--- src/rtl/traffic_pkg.sv ---
// Shared constants and helpers for the intersection controller front end.
package traffic_pkg;

   localparam int DEBOUNCE_CYCLES_DEFAULT = 4;
   localparam int PED_OVERDUE_DEFAULT     = 25;  // same 25-cycle bound as the intersection's pedestrian liveness check
   localparam int WAIT_W                  = 8;

   localparam logic [WAIT_W-1:0] WAIT_MAX = '1;

   function automatic logic [WAIT_W-1:0] sat_inc(input logic [WAIT_W-1:0] v);
      return (v == WAIT_MAX) ? v : v + WAIT_W'(1);
   endfunction

endpackage

--- src/rtl/traffic_input_debouncer.sv ---
// Two-flop synchroniser followed by a stable-count debouncer for one raw input.
// The level only changes after DEBOUNCE_CYCLES consecutive differing synchronised samples.
module traffic_input_debouncer #(
   parameter int DEBOUNCE_CYCLES = 4
) (
   input  logic clock,
   input  logic reset,
   input  logic raw,
   output logic level
);

   logic       r_sync1;
   logic       r_sync2;
   logic       r_level;
   logic [3:0] r_cnt;

   localparam logic [3:0] CNT_LAST = 4'(DEBOUNCE_CYCLES - 1);

   // The only place an asynchronous signal is sampled.
   always_ff @(posedge clock or posedge reset) begin
      if (reset) begin
         r_sync1 <= 1'b0;
         r_sync2 <= 1'b0;
      end else begin
         r_sync1 <= raw;
         r_sync2 <= r_sync1;
      end
   end

   always_ff @(posedge clock or posedge reset) begin
      if (reset) begin
         r_level <= 1'b0;
         r_cnt   <= 4'd0;
      end else if (r_sync2 == r_level) begin
         r_cnt <= 4'd0;
      end else if (r_cnt == CNT_LAST) begin
         r_level <= ~r_level;
         r_cnt   <= 4'd0;
      end else begin
         r_cnt <= r_cnt + 4'd1;
      end
   end

   assign level = r_level;

endmodule

--- src/rtl/traffic_request_conditioner.sv ---
// Front end of the intersection controller: debounced turn sensor plus a sticky
// pedestrian request with a saturating age counter and an overdue flag.
module traffic_request_conditioner
   import traffic_pkg::*;
#(
   parameter int DEBOUNCE_CYCLES = DEBOUNCE_CYCLES_DEFAULT,
   parameter int OVERDUE_LIMIT   = PED_OVERDUE_DEFAULT
) (
   input  logic              clock,
   input  logic              reset,
   input  logic              ped_button_raw,
   input  logic              turn_sensor_raw,
   input  logic              pedestrian_green,
   output logic              pedestrian_button,
   output logic              turn_sensor,
   output logic [WAIT_W-1:0] ped_wait,
   output logic              ped_overdue
);

   logic              w_ped_level;
   logic              w_turn_level;
   logic              w_press;
   logic              w_pend_nxt;
   logic [WAIT_W-1:0] w_wait_nxt;
   logic              w_overdue_nxt;

   logic              r_ped_prev;
   logic              r_pending;
   logic              r_turn;
   logic [WAIT_W-1:0] r_wait;
   logic              r_overdue;

   traffic_input_debouncer #(.DEBOUNCE_CYCLES(DEBOUNCE_CYCLES)) u_ped_db (
      .clock (clock),
      .reset (reset),
      .raw   (ped_button_raw),
      .level (w_ped_level)
   );

   traffic_input_debouncer #(.DEBOUNCE_CYCLES(DEBOUNCE_CYCLES)) u_turn_db (
      .clock (clock),
      .reset (reset),
      .raw   (turn_sensor_raw),
      .level (w_turn_level)
   );

   assign w_press = w_ped_level & ~r_ped_prev;

   // Grant has priority: a press landing with the grant is treated as already served.
   always_comb begin
      w_pend_nxt = r_pending;
      w_wait_nxt = r_wait;
      if (pedestrian_green) begin
         w_pend_nxt = 1'b0;
         w_wait_nxt = '0;
      end else if (r_pending) begin
         w_wait_nxt = sat_inc(r_wait);
      end else if (w_press) begin
         w_pend_nxt = 1'b1;
         w_wait_nxt = '0;
      end
      w_overdue_nxt = w_pend_nxt && (w_wait_nxt >= WAIT_W'(OVERDUE_LIMIT));
   end

   always_ff @(posedge clock or posedge reset) begin
      if (reset) begin
         r_ped_prev <= 1'b0;
         r_pending  <= 1'b0;
         r_turn     <= 1'b0;
         r_wait     <= '0;
         r_overdue  <= 1'b0;
      end else begin
         r_ped_prev <= w_ped_level;
         r_pending  <= w_pend_nxt;
         r_turn     <= w_turn_level;
         r_wait     <= w_wait_nxt;
         r_overdue  <= w_overdue_nxt;
      end
   end

   assign pedestrian_button = r_pending;
   assign turn_sensor       = r_turn;
   assign ped_wait          = r_wait;
   assign ped_overdue       = r_overdue;

endmodule

--- config.mk ---
export PLATFORM = ihp-sg13g2
export DESIGN_NAME = traffic_request_conditioner
export DESIGN_NICKNAME = d
export VERILOG_FILES = /design/src/rtl/traffic_pkg.sv /design/src/rtl/traffic_input_debouncer.sv /design/src/rtl/traffic_request_conditioner.sv
export SDC_FILE = /design/constraint.sdc
export NUM_CORES = 1
export LEC_CHECK = 0
export BUFFER_PORTS_ARGS = -buffer_cell sg13g2_buf_4
export CAP_MARGIN = 30
export CORE_UTILIZATION = 40
export CTS_CLUSTER_SIZE = 8
export DETAILED_ROUTE_END_ITERATION = 8
export PLACE_DENSITY = 0.61
export SYNTH_ARGS = -nofsm -noshare
export SYNTH_HDL_FRONTEND = slang
export SYNTH_SLANG_ARGS = --single-unit
export TNS_END_PERCENT = 20
--- constraint.sdc ---
create_clock -name clock -period 1.75 [get_ports clock]
set_clock_uncertainty 0.15 [all_clocks]
set_input_delay 0.175 -clock clock [delete_from_list [all_inputs] [get_ports clock]]
set_output_delay 0.175 -clock clock [all_outputs]
set_load 0.01 [all_outputs]
# After elaboration in Yosys (flattened, before gate mapping)
# Index checks and enable logic that the tools add are counted.
# Widths: inputs -> output; s select.
[classes]
mux = 11
n_addsub = 3
div = 0
bitwise = 6
eq_ne = 5
n_shift = 0
magnitude_cmp = 1
n_mul = 0
reduce_logical = 3
[op_table]
columns = ["cell", "n"]
rows = [
  ["$mux 8", 4],
  ["$mux 4", 4],
  ["$add 4x1->4 const B", 2],
  ["$add 8x1->8 const B", 1],
  ["$eq 4x2->1 const B", 2],
  ["$eq 8x8->1 const B", 1],
  ["$ge 8x5->1 const B", 1],
  ["$not 1->1", 5],
  ["$reduce_and 2->1", 2],
  ["$mux 1", 3],
  ["$eq 1x1->1", 2],
  ["$and 1x1->1", 1],
  ["$logic_and 1x1->1", 1],
]
[word_totals]
romBits = 0
output_inout_bits = 11
latch_bits = 0
n_memories = 0
word_cells = 42
reg_bits = 26
ram_bits = 0

# Logic depth before layout (Yosys ltp)
# Gate-level depths: netlist of run 1.
[depth]
depth_word = 7
depth_mapped = 7

# Cells and area by module
# A second synthesis of run 1 with hierarchy kept.
[unflattened]
cells_unflattened = 108
hier_area_um2 = 2091.9
[by_module_without_submodules]
columns = ["module", "instances", "cells_per_inst", "seq_area_each_um2", "area_each_um2"]
rows = [
  ["traffic_request_conditioner", 1, 64, 587.9, 1090.4],
  ["traffic_input_debouncer", 2, 22, 342.9, 500.8],
]

# Worst setup path after synthesis of run 1
# OpenSTA, ideal clock, no wires.
[synth_path]
path_type = "flip-flop to flip-flop"
from = "register r_wait[0], in the netlist ped_wait[0]"
to = "register r_overdue, in the netlist ped_overdue"
slack_ns = 0.519
required_ns = 1.462
setup_ns = 0.138
period_less_slack_ns = 1.231
path_stages_with_launch = 7
t_arrival_ns = 0.943
cell_sequence = "dfrbpq_1 nand2_2 nor4_2 a221oi_1 nor2_2 o21ai_1 a221oi_1"
[synth_via]
elab_chain_cells = 6
word_cells_on_any_way = 8
[synth_rtl]
columns = ["item", "line_no", "text"]
rows = [
  ["start, declared", "traffic_request_conditioner.sv:30", "logic [WAIT_W-1:0] r_wait;"],
  ["start signal, assigned", "traffic_request_conditioner.sv:76", "r_wait <= w_wait_nxt;"],
  ["$add 8x1->8 or $eq 8x8->1 (tied branches)", "traffic_pkg.sv:11", "return (v == WAIT_MAX) ? v : v + WAIT_W'(1);"],
  ["$mux 8 *", "traffic_pkg.sv:11", ""],
  ["$mux 8 *", "traffic_request_conditioner.sv:56", "end else if (r_pending) begin"],
  ["$mux 8 *", "traffic_request_conditioner.sv:53", "if (pedestrian_green) begin"],
  ["via w_wait_nxt[2]", "traffic_request_conditioner.sv:24", "logic [WAIT_W-1:0] w_wait_nxt;"],
  ["$ge 8x5->1 *", "traffic_request_conditioner.sv:62", "w_overdue_nxt = w_pend_nxt && (w_wait_nxt >= WAIT_W'(OVERDUE_LIMIT));"],
  ["$logic_and 1x1->1 *", "traffic_request_conditioner.sv:62", ""],
  ["via w_overdue_nxt", "traffic_request_conditioner.sv:25", "logic w_overdue_nxt;"],
  ["end signal, assigned", "traffic_request_conditioner.sv:77", "r_overdue <= w_overdue_nxt;"],
  ["end, declared", "traffic_request_conditioner.sv:31", "logic r_overdue;"],
]
# The timed path passes the listed nets; every way through them passes the cells marked *.
# A chain may end at the register's enable or synchronous reset.

# Worst setup path in the final report of run 1
# Same ends and word-level chain as after synthesis.

==> results of run 1 <==
## synthesized netlist by cell type
library cell  count  area (µm²)
dfrbpq_1         26        1270
nor2_1           15         109
a21oi_1          11        99.8
nor3_1            7        63.5
inv_1             6        32.7
o21ai_1           6        54.4
nand3_1           5        45.4
mux2_1            4        72.6
nand2_2           4        43.5
xnor2_1           4        58.1
nand2_1           3        21.8
nor4_2            3        65.3
a221oi_1          2        29.0
and2_1            2        18.1
and4_1            2        29.0
xor2_1            2        29.0
a21o_1            1        12.7
and3_1            1        12.7
and3_2            1        12.7
buf_16            1        45.4
buf_2             1        9.07
buf_4             1        14.5
nand2b_1          1        9.07
nor2_2            1        10.9
nor2b_1           1        9.07
nor3_2            1        16.3
nor4_1            1        10.9
## stage by stage
stage | hold slack, ns | std cells | worst slack (ns) | instance area, µm² | util (%)
6_report | 0.0469 | 142 | 0.391 | 2540 | 47.8
5_1_grt | 0.0581 | 142 | 0.264 | 2540 | 47.8
4_1_cts | 0.0488 | 142 | 0.406 | 2540 | 47.8
3_5_place_dp | 0.0356 | 132 | 0.407 | 2410 | 45.4
3_3_place_gp | 0.0344 | 132 | 0.449 | 2410 | 45.4
2_1_floorplan | 0.0336 | 113 | 0.519 | 2210 | -
## per-layer routing
layer   part of all wire, %  vias to the layer above  track usage (%)
Metal4                 0.31                        0                0
Metal1                    -                      472                -
Metal2                   54                      375             11.2
Metal5                    0                        -                0
Metal3                   46                        4             6.65
## cell usage in the layout, fill, tap and decap left out
master | Yosys | layout
dfrbpq_1 | 26 | 26
nor2_1 | 15 | 15
nor2_2 | 1 | 1
dlygate4sd3_1 | 0 | 3
mux2_1 | 4 | 4
buf_1 | 0 | 7
nand2_2 | 4 | 4
buf_4 | 1 | 20
nand2b_1 | 1 | 1
a21o_1 | 1 | 1
nor3_2 | 1 | 1
nand3_1 | 5 | 5
and3_1 | 1 | 1
nor4_1 | 1 | 1
a221oi_1 | 2 | 2
nor3_1 | 7 | 7
nor2b_1 | 1 | 1
xor2_1 | 2 | 2
nand2_1 | 3 | 3
and2_1 | 2 | 2
xnor2_1 | 4 | 4
nor4_2 | 3 | 3
o21ai_1 | 6 | 6
inv_1 | 6 | 8
and4_1 | 2 | 2
a21oi_1 | 11 | 11
and3_2 | 1 | 1
## logic make-up (layout without fill, tap and decap cells)
kind of cell	Yosys count	in the layout	synth area share, %
XOR/XNOR	6	6	3.94
multiplexers	4	4	3.29
AND/OR/NAND/NOR	48	48	21.6
AO/OA/AOI/OAI	20	20	8.87
buffers and inverters	9	38	4.60
flip-flops	26	26	57.7
## registers in the layout, indices dropped and copies added (netlist names)
register / flops
pedestrian_button: 1
r_ped_prev: 1
u_ped_db.level: 1
u_turn_db.r_sync2: 1
u_ped_db.r_sync2: 1
ped_wait: 8
ped_overdue: 1
u_ped_db.r_sync1: 1
u_turn_db.r_cnt: 4
u_turn_db.level: 1
turn_sensor: 1
u_turn_db.r_sync1: 1
u_ped_db.r_cnt: 4
## worst paths after layout
kind,cells past startpoint,to,from
worst min register to register,0,u_turn_db.r_sync2,u_turn_db.r_sync1
max in group asynchronous,3,u_turn_db.r_sync1,reset
min in group asynchronous,2,u_turn_db.r_cnt[0],reset
worst max register to register,6,ped_overdue,ped_wait[0]
worst min-delay path,0,u_turn_db.r_sync2,u_turn_db.r_sync1
worst max-delay path,6,ped_overdue,ped_wait[0]
## worst reg2reg max path, stage by stage, from the launching register on
cell and delay [ns]:
dfrbpq_1 0.26, nand2_2 0.11, nor4_2 0.26, a221oi_1 0.16
nor2_2 0.08, o21ai_1 0.07, a221oi_1 0.13
## report_power, final
part | total (mW) | internal (mW) | switching, mW
registers | 0.992 | 0.939 | 0.0525
clock network | 0.234 | 0.109 | 0.124
logic | 0.246 | 0.115 | 0.130
## layout make-up
cell class              instances  area (µm²)
clock buffers                   5        72.6
clock inverters                 2        10.9
fillers                       307        2770
inverters                       6        32.7
multi-input cells              78         833
flip-flops and latches         26        1270
repair buffers                 25         318
==> impl_metrics.json, run 1 <==
{
  "vias": 851,
  "crit_slowest_cell": "dfrbpq_1",
  "drv_fanout": 0,
  "cts_tree": "built",
  "clk_pin_slew_ns": 0.05,
  "routed_via_density": 5.99,
  "hold_buffers": 3,
  "drive_above_1_share_pct": 21.1,
  "synth-seq-area-share_pct": 57.7,
  "die_x_um": 109,
  "syn-cell-area_mm2": 0.00221,
  "grt_pass1_vias": 945,
  "postCtsSetupBuffers": 0,
  "clock_latency_ns": 0.20,
  "crit_family": "simple AND/OR/NAND/NOR gates",
  "cp_common_cell": "a221oi_1",
  "end_kind": "flip-flop",
  "syn_avg_cell_area_um2": 19.5,
  "postRouteAntennaNets": 0,
  "die_h_um": 109,
  "max_stage_delay_ns": 0.26,
  "ys_ff_latch": 26,
  "rsz0062_at_grt": "false",
  "core-area_mm2": 0.00531,
  "crit_buf_inv": 0,
  "dr.pass1.iters": 4,
  "crit_path_start_kind": "flip-flop",
  "clockBufferDepth": 2,
  "routed-wl-metal4_um": 10,
  "status": "finished clean",
  "fmax_ghz": 0.736,
  "yosysWarningCount": 1,
  "path_cells": "nand2_2, nor4_2, a221oi_1, nor2_2, o21ai_1, a221oi_1",
  "grt_max_degree": 9,
  "rows": 19,
  "initial_core_util_pct": 41.6,
  "grt_overflow": 0,
  "cap_violations": 0,
  "port_buffers": 15,
  "area_growth_pct": 15.0,
  "critical_path_class": "reg2reg",
  "grt.total_usage_pct": 4.31,
  "cts-buffers-inserted": 5,
  "crit_required_ns": 1.66,
  "power_density_mw_per_mm2": 579,
  "syn-instance-count": 113,
  "drtIter0Drc": 69,
  "regToRegSetupSlack_ns": 0.39,
  "antennaDiodeCount": 0,
  "finalWeightedCongestion": 0.472,
  "syn-num-nets": 118,
  "slew_violations": 0,
  "setup_violations": 0,
  "hold_viol": 0,
  "arrival_ns": 1.26,
  "layout.nets": 147,
  "clock_sinks": 26,
  "slew_headroom_pct": 90.6,
  "finalCriticalPeriod_ns": 1.36,
  "max_slew.worst_pin.slew_ns": 0.235,
  "ios": 16,
  "ys_types": 27,
  "post_cts_resized": 0,
  "path_max_fanout": 8,
  "leakagePower_nw": 187,
  "tns_ns": 0,
  "wl_metal3_um": 1510,
  "grt_pass1_wl_um": 5650,
  "antenna_found_initial": 0,
  "dp_hpwl_um": 2500,
  "drt-total-wl_um": 3270,
  "min_path_type": "reg2reg",
  "peakVddDrop_mv": 3.45,
  "tap_cells": 0,
  "wire_per_inst_um": 23.0,
  "power_mw": 1.47,
  "dieArea_mm2": 0.0119,
  "wl_metal2_um": 1760,
  "drc_errors": 0,
  "h-tree-depth": 2,
  "post-route-period-util_pct": 77.6,
  "root_buffer": "buf_4"
}
(Power assumes the default switching activity.)
==> run 2: changes to the inputs <==
- clock period: 1.75 -> 1.3 ns (I/O delays scaled with it)
==> impl_metrics.json, run 2 (synthesized netlist as in run 1, its figures left out) <==
{
  "status": "finished clean",
  "hold_viol": 0,
  "clockBufferDepth": 2,
  "cts_tree": "built",
  "h-tree-depth": 2,
  "port_buffers": 15,
  "rows": 19,
  "path_cells": "buf_1, nand3_1, nor2_1, a221oi_1, nor2_2, o21ai_1, a221oi_1",
  "drtIter0Drc": 50,
  "postRouteAntennaNets": 0,
  "hold_start": "u_turn_db.r_sync1",
  "ios": 16,
  "cp_common_cell": "a221oi_1",
  "regToRegSetupSlack_ns": 0.03,
  "fmax_ghz": 0.789,
  "tap_cells": 0,
  "max_stage_delay_ns": 0.22,
  "vias": 914,
  "drt-total-wl_um": 3440,
  "initial_core_util_pct": 41.6,
  "cts-buffers-inserted": 5,
  "wire_per_inst_um": 21.7,
  "clock_sinks": 26,
  "layout.nets": 163,
  "routed_via_density": 5.78,
  "wl_metal3_um": 1580,
  "grt.total_usage_pct": 4.34,
  "tns_ns": 0,
  "mostFrequentLayoutCells": "23 x dfrbpq_1, 21 x buf_4, 18 x buf_1",
  "critical_path_class": "reg2reg",
  "dieArea_mm2": 0.0119,
  "grt_pass1_wl_um": 5710,
  "max_slew.worst_pin.slew_ns": 0.188,
  "path_max_fanout": 5,
  "drv_fanout": 0,
  "min_path_type": "reg2reg",
  "slew_headroom_pct": 92.5,
  "leakagePower_nw": 175,
  "rsz0062_at_grt": "true",
  "drc_errors": 0,
  "placed_cell_area_mm2": 0.00249,
  "crit_path_start_kind": "flip-flop",
  "largest_reg_flops": 8,
  "final_area_mm2": 0.00272,
  "grt_pass1_vias": 959,
  "area_growth_pct": 23.2,
  "clock_latency_ns": 0.19,
  "r2r_cells": 7,
  "r2r_start": "ped_wait[0]",
  "antenna_found_initial": 0,
  "arrival_ns": 1.17,
  "peakVddDrop_mv": 4.07,
  "min_to": "u_turn_db.r_sync2",
  "hold_depth": 0,
  "finalWeightedCongestion": 0.468,
  "dp_hpwl_um": 2580,
  "antennaDiodeCount": 0,
  "die_x_um": 109,
  "clk_pin_slew_ns": 0.05,
  "layout_commonest_cell": "dfrbpq_1",
  "crit_required_ns": 1.21,
  "core-area_mm2": 0.00531,
  "slew_violations": 0,
  "cap_violations": 0,
  "fin_util_pct": 51.2,
  "die_h_um": 109,
  "end_kind": "flip-flop",
  "setup_violations": 0,
  "wl_metal2_um": 1810,
  "finalCriticalPeriod_ns": 1.27,
  "routed-wl-metal4_um": 49,
  "dr.pass1.iters": 4,
  "power_density_mw_per_mm2": 733,
  "reg2reg_to": "ped_overdue",
  "root_buffer": "buf_4",
  "drive_above_1_share_pct": 25.3,
  "grt_overflow": 0,
  "crit_slowest_cell": "dfrbpq_1",
  "grt_max_degree": 8,
  "post-route-period-util_pct": 97.5
}
run 2: cell types whose count changed in the layout (fill, tap and decap cells not counted), moves of 2 or more:
cell,previous run,this run
buf_8,0,2
dfrbpq_2,0,3
buf_2,0,2
dfrbpq_1,26,23
buf_1,7,18
run 2: area by class of cell:
| cell class | instances | area [µm²] |
|---|---|---|
| clock buffer | 5 | 72.6 |
| clock inverter | 2 | 10.9 |
| fill | 311 | 2590 |
| inverter | 6 | 32.7 |
| multi-input combinational | 78 | 847 |
| sequential | 26 | 1280 |
| timing repair buffer | 41 | 477 |
run 2: worst max-delay path by stage:
stage / from / endpoint / slack (ns) / depth (start not counted)
finish: ped_wait[0] / ped_overdue / 0.03 / 7
global route: ped_wait[7] / ped_overdue / -0.06 / 7
CTS: ped_wait[3] / ped_overdue / 0.001 / 6
detailed placement: ped_wait[3] / ped_overdue / 0.01 / 6
global placement: ped_wait[3] / ped_overdue / 0.06 / 6
floorplan: ped_wait[0] / ped_overdue / 0.07 / 6
run 2: stage by stage:
| stage | instances | total power [mW] | hold WS, ns | setup WS [ns] |
|---|---|---|---|---|
| global placement | 144 | 1.68 | 0.0354 | 0.0579 |
| finish | 158 | 1.99 | 0.0479 | 0.0330 |
| global route | 158 | 2.08 | 0.0536 | -0.0586 |
| detailed placement | 144 | 1.69 | 0.0342 | 0.0100 |
| floorplan | 113 | 1.57 | 0.0122 | 0.0691 |
| CTS | 154 | 2.01 | 0.0480 | 0.00124 |
run 2: layer usage:
layer	GRT usage [%]	vias to the layer above	share of wire, %
Metal1	-	503	-
Metal2	10.5	401	53
Metal3	7.25	10	46
Metal4	0	0	1.4
Metal5	0	-	0
run 2: worst max-delay path: cells and delay by family, from the launching register on:
kind	cells	cell delay (ns)
AO/OA/AOI/OAI	3	0.28
buffers and inverters	1	0.14
AND/OR/NAND/NOR	3	0.32
flip-flops	1	0.22
run 2: power by group:
group          switching, mW  total [mW]  internal [mW]
clock network          0.167       0.313          0.147
registers             0.0703        1.34           1.26
logic                  0.177       0.346          0.169
total                  0.414        1.99           1.58
run 2: what timing repair did:
action,CTS,global route
gates resized for setup,0,13
hold endpoints to repair,7,0
setup buffers,0,4
hold buffers,3,0
endpoints found under the setup margin,0,1
